File: config.mk
export PLATFORM = ihp-sg13g2
export DESIGN_NAME = nco_multi_flat
export DESIGN_NICKNAME = d
export VERILOG_FILES = /design/src/rtl/nco_multi_if.sv /design/src/rtl/nco_multi.sv /design/src/flat_wrapper.sv
export SDC_FILE = /design/constraint.sdc
export NUM_CORES = 1
export LEC_CHECK = 0
export ABC_CLOCK_PERIOD_IN_PS = 5800
export BUFFER_PORTS_ARGS = -buffer_cell sg13g2_buf_2
export CAP_MARGIN = 40
export CORE_MARGIN = 30
export CORE_UTILIZATION = 50
export CTS_BUF_LIST = sg13g2_buf_4 sg13g2_buf_8
export DETAILED_ROUTE_END_ITERATION = 7
export PLACE_DENSITY = 0.66
export SETUP_SLACK_MARGIN = 0.2
export SLEW_MARGIN = 40
export SYNTH_ARGS = -nofsm -noshare
export SYNTH_HDL_FRONTEND = slang
export SYNTH_SLANG_ARGS = --single-unit
export TNS_END_PERCENT = 30
File: constraint.sdc
create_clock -name clk_in -period 5.8 [get_ports clk_in]
set_input_delay 0.29 -clock clk_in [delete_from_list [all_inputs] [get_ports clk_in]]
set_output_delay 0.29 -clock clk_in [all_outputs]
set_load 0.03 [all_outputs]
File: src/rtl/nco_multi_if.sv
// Config write port of nco_multi: channel/select/data, qualified by a valid/ready handshake.
// Latency: none; this is a plain signal bundle.
// Backpressure: a write transfers only in a cycle where cfg_valid_in and cfg_ready_out are both high.
//
// Signals:
//   cfg_valid_in  - write request from the configuring agent
//   cfg_ready_out - oscillator can accept a write this cycle
//   cfg_ch_in     - target channel
//   cfg_sel_in    - 0 selects the FCW shadow, 1 selects the offset shadow
//   cfg_data_in   - value to write
// Modports: master = configuring agent, slave = nco_multi.
interface nco_multi_if #(
    parameter int CH_BITS  = 2,
    parameter int ACC_BITS = 24
);
    logic                cfg_valid_in;
    logic                cfg_ready_out;
    logic [CH_BITS-1:0]  cfg_ch_in;
    logic                cfg_sel_in;
    logic [ACC_BITS-1:0] cfg_data_in;

    modport master (
        output cfg_valid_in,
        output cfg_ch_in,
        output cfg_sel_in,
        output cfg_data_in,
        input  cfg_ready_out
    );

    modport slave (
        input  cfg_valid_in,
        input  cfg_ch_in,
        input  cfg_sel_in,
        input  cfg_data_in,
        output cfg_ready_out
    );
endinterface

File: src/rtl/nco_multi.sv
// Multi-channel NCO: per-channel phase accumulators, shadowed FCW/offset, truncated phase out.
// Latency: 2 edges from en_in to phase_out (accumulator update, then output register).
// Backpressure: cfg_ready_out drops for exactly the cycle after each commit; never stalls the datapath.
//
// Ports:
//   clk_in, rst_n_in - clock (rising edge) and asynchronous active-low reset
//   en_in            - advance every accumulator by its active FCW this cycle
//   commit_in        - copy all shadow FCW/offset registers to the active set at once
//   phase_clr_in     - synchronous clear of all accumulators (wins over en_in)
//   cfg              - config write port (nco_multi_if.slave)
//   phase_out        - channel c at [c*OUT_BITS +: OUT_BITS]
//   wrap_out         - per-channel one-cycle carry-out pulse, aligned with phase_out
//   valid_out        - phase_out holds a new sample (en_in delayed by two edges)
//
// Build option: define NCO_DITHER_EN to add a shared 16-bit LFSR dither ahead of the
// truncation (requires ACC_BITS > OUT_BITS). Without it the output is pure truncation.
module nco_multi #(
    parameter int CH_BITS  = 2,
    parameter int ACC_BITS = 24,
    parameter int OUT_BITS = 10
) (
    input  logic                                clk_in,
    input  logic                                rst_n_in,
    input  logic                                en_in,
    input  logic                                commit_in,
    input  logic                                phase_clr_in,
    nco_multi_if.slave                          cfg,
    output logic [(2**CH_BITS)*OUT_BITS-1:0]    phase_out,
    output logic [(2**CH_BITS)-1:0]             wrap_out,
    output logic                                valid_out
);

    localparam int NUM_CH = 2**CH_BITS;
    localparam int SHIFT  = ACC_BITS - OUT_BITS;

    // ------------------------------------------------------------------
    // State
    // ------------------------------------------------------------------
    logic [ACC_BITS-1:0]        r_acc     [NUM_CH];
    logic [ACC_BITS-1:0]        r_fcw_act [NUM_CH];
    logic [ACC_BITS-1:0]        r_off_act [NUM_CH];
    logic [ACC_BITS-1:0]        r_fcw_sh  [NUM_CH];
    logic [ACC_BITS-1:0]        r_off_sh  [NUM_CH];
    logic [NUM_CH-1:0]          r_carry;
    logic [NUM_CH-1:0]          r_wrap;
    logic [NUM_CH*OUT_BITS-1:0] r_phase_out;
    logic                       r_en_d;
    logic                       r_valid;
    logic                       r_cfg_rdy;

    // ------------------------------------------------------------------
    // Combinational helpers
    // ------------------------------------------------------------------
    logic                       w_wr;
    logic [ACC_BITS-1:0]        w_fcw_fwd [NUM_CH];
    logic [ACC_BITS-1:0]        w_off_fwd [NUM_CH];
    logic [ACC_BITS:0]          w_inc     [NUM_CH];
    logic [OUT_BITS-1:0]        w_phase   [NUM_CH];

    assign w_wr              = cfg.cfg_valid_in && r_cfg_rdy;
    assign cfg.cfg_ready_out = r_cfg_rdy;

`ifdef NCO_DITHER_EN
    // Dither width: only the bits that truncation discards, capped at the LFSR width.
    localparam int DITH_W = (SHIFT > 16) ? 16 : SHIFT;

    logic [15:0]         r_lfsr;
    logic [ACC_BITS-1:0] w_dith;

    assign w_dith = ACC_BITS'(r_lfsr[DITH_W-1:0]);

    // Fibonacci LFSR x^16+x^14+x^13+x^11+1; one step per enabled sample so the
    // dither sequence tracks the sample stream, shared by all channels.
    always_ff @(posedge clk_in or negedge rst_n_in) begin
        if (!rst_n_in) begin
            r_lfsr <= 16'hACE1;
        end else if (en_in) begin
            r_lfsr <= {r_lfsr[14:0], r_lfsr[15] ^ r_lfsr[13] ^ r_lfsr[12] ^ r_lfsr[10]};
        end
    end
`endif

    always_comb begin
        for (int c = 0; c < NUM_CH; c++) begin
            // Shadow value as it will be after this edge: a write accepted in the
            // commit cycle is forwarded straight into the active register.
            w_fcw_fwd[c] = r_fcw_sh[c];
            w_off_fwd[c] = r_off_sh[c];
            if (w_wr && (cfg.cfg_ch_in == CH_BITS'(c))) begin
                if (cfg.cfg_sel_in) begin
                    w_off_fwd[c] = cfg.cfg_data_in;
                end else begin
                    w_fcw_fwd[c] = cfg.cfg_data_in;
                end
            end

            // One extra bit captures the carry-out used for the wrap pulse.
            w_inc[c] = {1'b0, r_acc[c]} + {1'b0, r_fcw_act[c]};

            // Offset add is modulo 2**ACC_BITS (self-determined width), then the
            // top OUT_BITS are kept.
`ifdef NCO_DITHER_EN
            w_phase[c] = OUT_BITS'((r_acc[c] + r_off_act[c] + w_dith) >> SHIFT);
`else
            w_phase[c] = OUT_BITS'((r_acc[c] + r_off_act[c]) >> SHIFT);
`endif
        end
    end

    // ------------------------------------------------------------------
    // Config: shadows, active registers, ready
    // ------------------------------------------------------------------
    always_ff @(posedge clk_in or negedge rst_n_in) begin
        if (!rst_n_in) begin
            for (int c = 0; c < NUM_CH; c++) begin
                r_fcw_sh[c]  <= '0;
                r_off_sh[c]  <= '0;
                r_fcw_act[c] <= '0;
                r_off_act[c] <= '0;
            end
            r_cfg_rdy <= 1'b1;
        end else begin
            for (int c = 0; c < NUM_CH; c++) begin
                r_fcw_sh[c] <= w_fcw_fwd[c];
                r_off_sh[c] <= w_off_fwd[c];
                // All channels switch on the same edge, so retuning is phase-coherent.
                if (commit_in) begin
                    r_fcw_act[c] <= w_fcw_fwd[c];
                    r_off_act[c] <= w_off_fwd[c];
                end
            end
            // Hold off writes for the cycle after a commit; back-to-back commits
            // keep the port closed.
            r_cfg_rdy <= !commit_in;
        end
    end

    // ------------------------------------------------------------------
    // Phase accumulators
    // ------------------------------------------------------------------
    always_ff @(posedge clk_in or negedge rst_n_in) begin
        if (!rst_n_in) begin
            for (int c = 0; c < NUM_CH; c++) begin
                r_acc[c] <= '0;
            end
            r_carry <= '0;
            r_en_d  <= 1'b0;
        end else begin
            for (int c = 0; c < NUM_CH; c++) begin
                if (phase_clr_in) begin
                    // A clear is not a wrap: no carry recorded.
                    r_acc[c]   <= '0;
                    r_carry[c] <= 1'b0;
                end else if (en_in) begin
                    // Uses the active FCW held at this edge; a commit on the same
                    // edge only affects the next increment.
                    r_acc[c]   <= w_inc[c][ACC_BITS-1:0];
                    r_carry[c] <= w_inc[c][ACC_BITS];
                end else begin
                    r_carry[c] <= 1'b0;
                end
            end
            r_en_d <= en_in;
        end
    end

    // ------------------------------------------------------------------
    // Output register: runs every cycle so offset commits reach phase_out
    // even while en_in is low. Carry and valid are delayed one more edge to
    // line up with the phase derived from the updated accumulator.
    // ------------------------------------------------------------------
    always_ff @(posedge clk_in or negedge rst_n_in) begin
        if (!rst_n_in) begin
            r_phase_out <= '0;
            r_wrap      <= '0;
            r_valid     <= 1'b0;
        end else begin
            for (int c = 0; c < NUM_CH; c++) begin
                r_phase_out[c*OUT_BITS +: OUT_BITS] <= w_phase[c];
            end
            r_wrap  <= r_carry;
            r_valid <= r_en_d;
        end
    end

    assign phase_out = r_phase_out;
    assign wrap_out  = r_wrap;
    assign valid_out = r_valid;

endmodule

File: src/flat_wrapper.sv
// flat-port wrapper written by rule: the top's interface ports become plain ports
module nco_multi_flat 
#(
    parameter int CH_BITS  = 2,
    parameter int ACC_BITS = 24,
    parameter int OUT_BITS = 10
)
  (clk_in, rst_n_in, en_in, commit_in, phase_clr_in, phase_out, wrap_out, valid_out, cfg_cfg_valid_in, cfg_cfg_ch_in, cfg_cfg_sel_in, cfg_cfg_data_in, cfg_cfg_ready_out);
  nco_multi_if #(.CH_BITS(CH_BITS), .ACC_BITS(ACC_BITS)) cfg_i ();
  input  logic clk_in;
  input  logic rst_n_in;
  input  logic en_in;
  input  logic commit_in;
  input  logic phase_clr_in;
  output logic [(2**CH_BITS)*OUT_BITS-1:0] phase_out;
  output logic [(2**CH_BITS)-1:0] wrap_out;
  output logic valid_out;
  input wire logic [$bits(cfg_i.cfg_valid_in)-1:0] cfg_cfg_valid_in;
  input wire logic [$bits(cfg_i.cfg_ch_in)-1:0] cfg_cfg_ch_in;
  input wire logic [$bits(cfg_i.cfg_sel_in)-1:0] cfg_cfg_sel_in;
  input wire logic [$bits(cfg_i.cfg_data_in)-1:0] cfg_cfg_data_in;
  output wire logic [$bits(cfg_i.cfg_ready_out)-1:0] cfg_cfg_ready_out;
  assign cfg_i.cfg_valid_in = cfg_cfg_valid_in;
  assign cfg_i.cfg_ch_in = cfg_cfg_ch_in;
  assign cfg_i.cfg_sel_in = cfg_cfg_sel_in;
  assign cfg_i.cfg_data_in = cfg_cfg_data_in;
  assign cfg_cfg_ready_out = cfg_i.cfg_ready_out;
  nco_multi #(.CH_BITS(CH_BITS), .ACC_BITS(ACC_BITS), .OUT_BITS(OUT_BITS)) u_core (.clk_in(clk_in), .rst_n_in(rst_n_in), .en_in(en_in), .commit_in(commit_in), .phase_clr_in(phase_clr_in), .cfg(cfg_i), .phase_out(phase_out), .wrap_out(wrap_out), .valid_out(valid_out));
endmodule
==> summary.md, run 1 <==
| Metric | Value |
|---|---|
| Post-synthesis instance total | 2674 |
| Initial Util | between 50% and 60% |
| Core region area | 0.09924 mm2 |
| CP Launch Type | register |
| Largest net degree at the start of global routing | 17 |
| Failing checks | max-fanout violations |
| FILL cells | around 5300 |
| Clk buf depth | 3 |
| Ant diodes | 0 |
| Setup TNS | 0 ns |
| Mapped Area | 0.05012 mm2 |
| Post-DP HPWL | 64.42 mm |
| Syn nets | ~2700 |
| Row Count | between 80 and 90 |
| Grt ovf | 0 |
| CP Data Required Time | 6.05 ns |
| Max Cap Violations | 0 |
| Clock latency at the later pin of the worst-skew pair | 0.39 ns |
| WL final | 88.03 mm |
| Post-Route Skew | between 0.02 and 0.03 ns |
| Total Power | 11.01 mW |
| DP Cell Count | 2622 |
| Worst setup endpoint | u_core.r_acc[71]$_DFFE_PN0P_ |
| GPL Wtd Cong | roughly 0.49 |
| Final setup violation count | 0 |
| Pwr Density | between 200 and 250 mW/mm2 |
| Die area | around 0.14 mm2 |
| Post-DR vias/cell | between 6 and 7 |
| Post_cts resized | 0 |
| Non-filler cells in the finished layout | around 2700 |
| DR DRC count | 0 |
| Routed vias | around 19000 |
| Fin Hold WS | roughly 0.13 ns |
| WL Metal4 | between 1.5 and 2 mm |
| DR WL Metal3 | between 30 and 40 mm |
| First-pass GRT wire length | between 100 and 150 mm |
| Placed cell areas | a little under 0.05 mm2 |
| Crit Reg-Reg Endpoint | u_core.r_acc[71]$_DFFE_PN0P_ |
| HP Class | in2async |
| # IOs | 79 |
| Average wire per standard cell | roughly 32 um |
| Taps Inserted | 0 |
| Max Slew Vio Count | 0 |
| Worst IR Drop VDD | about 3800 uV |
| R2r setup slk | about 2.7 ns |
| Tcrit/Tclk final | approximately 53% |
| Pins over their fanout limit | 1 |
| Clock transition at path regs | around 0.03 ns |
| Antenna Nets Post-Route | 0 |
| Clk sink count | roughly 530 |
| Yosys warns | 1 |
| Worst Setup End Kind | register |
| Fin nets | ~2700 |
| Setup Buffers After CTS | 0 |
| Number of CTS-inserted buffers | 84 |
| Cts hold-fix bufs | 0 |
| Flip-flop and latch count after synthesis | ~530 |
| DRT Pass-1 Iters | 5 |
| Worst setup path class | reg2reg |
| Register area share after synthesis | between 50 and 60% |
| Chip width | 376.6 um |
| Worst reg2reg startpoint | u_core.r_acc[48]$_DFFE_PN0P_ |
| Synth unique cells | 42 |
| Fmax | about 330 MHz |
| Relative slew slack | a little under two thirds |
| Most common cell after layout, fill and taps aside | dfrbpq_1 |
| Syn_area_per_cell | 18.75 um2 |
| P&R area growth vs syn | 2.545% |
| GRT Overall Usage | 8.015% |
| Initial drt markers | 889 |
| CP arrival | approximately 3.3 ns |
| Layout Cell Area excl Fill | about 0.051 mm2 |
| H-tree levels | 4 |
| CTS tree | done |
| Worst R2R Path Depth | 17 |
| CP Launch Point | u_core.r_acc[48]$_DFFE_PN0P_ |
| RSZ-0062 raised after global routing | no |
| Final Hold Vio Count | 0 |
| CTS root buf | buf_8 |
| WL Metal2 | 47.25 mm |
| Static Leak | about 3300 nW |
| Crit path time final | slightly above 3 ns |
| I/O Buffers | 78 |
| Initial antenna violation count | 0 |
| Vias in the first global route | 19020 |
| Most frequent cells in the layout | dfrbpq_1, mux2_1, nor2_1 |
| Crit path max fanout | 6 |
| Die Ht | between 300 and 400 um |
| Layout cell share with drive strength beyond 1 | under 10% |
| Worst Tran Pin Value | ~0.91 ns |
| Status | complete, but fails checks |
| Top Metal Used | Metal4 |
metrics by stage:
| step | util (%) | worst slack, ns |
|---|---|---|
| after global placement | 49.48 | 2.755 |
| after CTS | 51.79 | 2.727 |
| after floorplan | - | 3.188 |
| after global routing | 51.79 | 2.426 |
| after detailed placement | 49.48 | 2.724 |
| final | 51.79 | 2.740 |
cells in the mapped netlist (all sizes together):
cell / count / share of area [%]
mux2: 357 / 13
dfrbpq: 531 / 52
and2: 39 / 0.71
a221oi: 42 / 1.2
a21oi: 90 / 1.7
nor3: 50 / 0.98
nand3b: 20 / 0.51
nor2: 229 / 3.3
or2: 50 / 0.90
and3: 26 / 0.66
xnor2: 150 / 4.3
nor4: 20 / 0.54
o21ai: 153 / 2.8
a22oi: 19 / 0.41
buf: 330 / 6.3
nand3: 50 / 0.90
nor2b: 20 / 0.38
inv: 72 / 0.79
and4: 1 / 0.029
or3: 25 / 0.63
nand2b: 19 / 0.35
or4: 6 / 0.18
a21o: 45 / 1.2
xor2: 90 / 2.6
nand4: 36 / 0.78
nand2: 204 / 3.0
per-layer routing:
metal / up-vias / global-route usage (%)
Metal1: 9441 / -
Metal2: 8851 / 19.82
Metal3: 337 / 12.86
Metal4: 0 / 0.05017
Metal5: - / 0
worst max-delay path: stages (launching register included):
cell	delay [ns]
dfrbpq_1	0.24
a21o_1	0.14
a221oi_1	0.13
nor3_1	0.17
a221oi_1	0.07
o21ai_1	0.20
a221oi_1	0.22
o21ai_1	0.18
nand4_1	0.23
a22oi_1	0.25
nor4_1	0.11
nor3_1	0.17
a21oi_1	0.12
nand2b_1	0.07
a21oi_1	0.12
a21oi_1	0.18
mux2_1	0.21
mux2_1	0.13
flip-flops by register name, indices dropped and copies added, names as in the netlist:
name,cells
u_core.cfg.cfg_ready_out,1
u_core.phase_out,40
u_core.r_acc,96
u_core.r_carry,4
u_core.r_en_d,1
u_core.r_fcw_act,96
u_core.r_fcw_sh,96
u_core.r_off_act,96
u_core.r_off_sh,96
u_core.valid_out,1
u_core.wrap_out,4
cell type report:
cell class,instances,area (um2),share of cell area [%]
clock buffer,97,2288,4.451
clock inverter,1,10.89,0.02118
inverter,72,395.5,0.7695
multi-input combinational,1741,20530,39.95
sequential,531,26010,50.61
timing repair buffer,278,2159,4.201
kinds of logic (layout without fill, tap and decap cells):
group | after synthesis | after routing | share of synthesized area (%)
simple gates | 795 | 795 | 13.85
flops | 531 | 531 | 51.90
buf+inv | 402 | 448 | 7.138
mux | 357 | 357 | 12.93
compound gates | 349 | 349 | 7.235
xor+xnor | 240 | 240 | 6.950
power breakdown:
part           internal (mW)  total [mW]  switching, mW
registers               6.22        6.73          0.514
logic                   1.01        2.11           1.10
clock network           1.23        2.17          0.934
total                   8.45        11.0           2.55
worst min-delay path by stage:
| stage | startpoint | endpoint | slack (ns) | depth (start not counted) |
|---|---|---|---|---|
| after floorplan | u_core.r_en_d$_DFF_PN0_ | u_core.valid_out$_DFF_PN0_ | 0.18 | 0 |
| after global placement | u_core.r_carry[3]$_DFF_PN0_ | u_core.wrap_out[3]$_DFF_PN0_ | 0.19 | 0 |
| after detailed placement | u_core.r_carry[0]$_DFF_PN0_ | u_core.wrap_out[0]$_DFF_PN0_ | 0.19 | 0 |
| after CTS | rst_n_in | u_core.phase_out[10]$_DFF_PN0_ | 0.1 | 1 |
| after global routing | rst_n_in | u_core.phase_out[10]$_DFF_PN0_ | 0.1 | 1 |
| final | rst_n_in | u_core.phase_out[10]$_DFF_PN0_ | 0.13 | 1 |
Power figures use the tool's default switching activity.
==> run 2: changes to the inputs <==
ABC_CLOCK_PERIOD_IN_PS = 2900   (was 5800)
clock period = 2.9 ns   (was 5.8 ns; I/O delays follow)
==> run 2 against run 1 <==
Against the previous run: the flow finishes with violations (max-fanout violations, negative setup slack); sequential cell count stayed put; maximum frequency is 2.9% higher; combinational power is 120% higher; critical endpoint is now u_core.phase_out[30]$_DFF_PN0_; first-iteration DRC count is 15% higher; sequential share of layout area is 1.4 points lower; critical path type unchanged; largest cell class unchanged; highest routed layer unchanged.
==> summary.md, run 2 (same netlist as run 1, synthesis figures left out) <==
| Metric | Value |
|---|---|
| Clk sink count | 531 (unchanged) |
| Post-DR vias/cell | 6.725 (-1.8%) |
| Routed vias | 19340 (+3.8%) |
| Worst Setup End Kind | register |
| Most common cell after layout, fill and taps aside | dfrbpq_1 |
| Total Power | 22.41 mW (+100%) |
| CP Launch Point | u_core.r_acc[0]$_DFFE_PN0P_ |
| Vias in the first global route | 19460 (+2.3%) |
| CTS root buf | buf_8 |
| Number of CTS-inserted buffers | 84 (unchanged) |
| Relative slew slack | 67.65% (+3.9 points) |
| Fin Hold WS | 0.06461 ns (-0.06822 ns) |
| Tcrit/Tclk final | 102.5% (+50 points) |
| CP arrival | 3.21 ns (-0.10 ns) |
| WL Metal2 | 47.80 mm (+1.2%) |
| Crit Reg-Reg Endpoint | u_core.phase_out[30]$_DFF_PN0_ |
| Worst IR Drop VDD | 9025 uV (+140%) |
| Layout cell share with drive strength beyond 1 | 10.33% (+2.6 points) |
| Worst setup path class | reg2reg |
| Non-filler cells in the finished layout | 2876 (+5.7%) |
| Die area | 0.1418 mm2 (unchanged) |
| P&R area growth vs syn | 5.527% |
| DRT Pass-1 Iters | 4 (-1) |
| Initial drt markers | 1026 (+15%) |
| CTS tree | done |
| CP peak stage delay | 0.21 ns (-0.04 ns) |
| Crit path time final | 2.973 ns (-0.08710 ns) |
| Largest net degree at the start of global routing | 17 (unchanged) |
| Status | complete, but fails checks |
| Average wire per standard cell | 31.79 um (-1.8%) |
| Taps Inserted | 0 (unchanged) |
| Final setup violation count | 5 (+5) |
| Initial Util | 50.51% (unchanged) |
| Fin nets | 2895 (+5.6%) |
| Static Leak | 3239 nW (-2.2%) |
| Post-Route Skew | 0.03066 ns (+0.002379 ns) |
| Dpl ws | -0.02003 ns (-2.744 ns) |
| Critical Path Slowest Stage Cell | dfrbpq_2 |
| Pins over their fanout limit | 1 (unchanged) |
| CP Launch Type | register |
| Pwr Density | 423.7 mW/mm2 (+98%) |
| First-pass GRT wire length | 138.9 mm (+2.1%) |
| Final Hold Vio Count | 0 (unchanged) |
| H-tree levels | 4 (unchanged) |
| Worst setup endpoint | u_core.phase_out[30]$_DFF_PN0_ |
| DR DRC count | 0 (unchanged) |
| Max Cap Violations | 0 (unchanged) |
| Clock transition at path regs | 0.03 ns (about the same) |
| Crit path max fanout | 6 (unchanged) |
| Failing checks | max-fanout violations, negative setup slack |
| Worst reg2reg startpoint | u_core.r_acc[0]$_DFFE_PN0P_ |
| Chip width | 376.6 um (unchanged) |
| R2r setup slk | -0.07 ns (-2.81 ns) |
| Clk buf depth | 3 (unchanged) |
| Antenna Nets Post-Route | 0 (unchanged) |
| Row Count | 83 (unchanged) |
| GPL Wtd Cong | 0.4902 (+0.35%) |
| GRT Overall Usage | 8.237% (+0.22 points) |
| Worst setup margin | -0.07276 ns (-2.813 ns) |
| Most frequent cells in the layout | dfrbpq_1, mux2_1, buf_1 |
| DP Cell Count | 2643 (+0.80%) |
| DR WL Metal3 | 40.62 mm (+4.4%) |
| Worst Tran Pin Value | 0.8112 ns (-0.09877 ns) |
| Worst R2R Path Depth | 30 (+13) |
| Crit path top cell by count | buf_1 |
| I/O Buffers | 78 (unchanged) |
| HP Class | in2async |
| Initial antenna violation count | 0 (unchanged) |
| RSZ-0062 raised after global routing | yes |
| WL Metal4 | 3.021 mm (+60%) |
| Fmax | 336.4 MHz (+2.9%) |
| Core region area | 0.09924 mm2 (unchanged) |
| # IOs | 79 (unchanged) |
| Die Ht | 376.6 um (unchanged) |
| Max Slew Vio Count | 0 (unchanged) |
| Ant diodes | 0 (unchanged) |
| WL final | 91.44 mm (+3.9%) |
| Clock latency at the later pin of the worst-skew pair | 0.40 ns (about the same) |
| CP Data Required Time | 3.14 ns (-2.91 ns) |
| Post-DP HPWL | 65.57 mm (+1.8%) |
| Grt ovf | 0 (unchanged) |
run 2: cell type report:
class | instances | area (um2)
clock buffer | 98 | 2312
timing repair buffer | 432 | 3409
inverter | 72 | 395.5
sequential | 531 | 26050
multi-input combinational | 1741 | 20720
fill | 5192 | 46350
clock inverter | 2 | 10.89
run 2: routing by layer:
layer   up-vias  share of wire, %  track usage, %
Metal1     9753                 -               -
Metal2     9127                52           20.24
Metal3      460                44           13.18
Metal4        0               3.3          0.2302
Metal5        -                 0               0
run 2: per-stage QoR:
stage	area (um2)	util, %	TNS (ns)
floorplan	50120	-	0
global placement	49280	49.66	0
detailed placement	49280	49.66	-0.02992
CTS	52320	52.72	0
global route	52900	53.30	-1.896
finish	52900	53.30	-0.1745
run 2: how the worst min path moves through the flow:
stage | cells after the start | end | slack, ns
2_1_floorplan | 0 | u_core.cfg.cfg_ready_out$_DFF_PN1_ | 0.18
3_3_place_gp | 0 | u_core.valid_out$_DFF_PN0_ | 0.19
3_5_place_dp | 0 | u_core.wrap_out[0]$_DFF_PN0_ | 0.19
4_1_cts | 1 | u_core.r_off_act[65]$_DFFE_PN0P_ | 0.03
5_1_grt | 2 | u_core.r_off_sh[81]$_DFF_PN0_ | 0.002
6_report | 1 | u_core.r_off_act[65]$_DFFE_PN0P_ | 0.06
run 2: power breakdown:
part	internal, mW	switching (mW)
clock network	2.48	1.88
logic	2.22	2.32
registers	12.4	1.06
run 2: what timing repair did:
| item | in CTS | in global routing |
|---|---|---|
| hold buffers | 1 | 6 |
| pin swaps | 50 | 91 |
| setup endpoints to repair | 19 | 42 |
| hold endpoints to repair | 2 | 11 |
| setup buffers | 82 | 44 |
| gates resized for setup | 26 | 42 |
run 2: critical path, delay by kind of cell, from the launching register on:
family,cells,cell delay [ns]
compound gates,5,0.57
xor+xnor,1,0.11
buf+inv,20,1.40
flops,1,0.21
simple gates,4,0.57
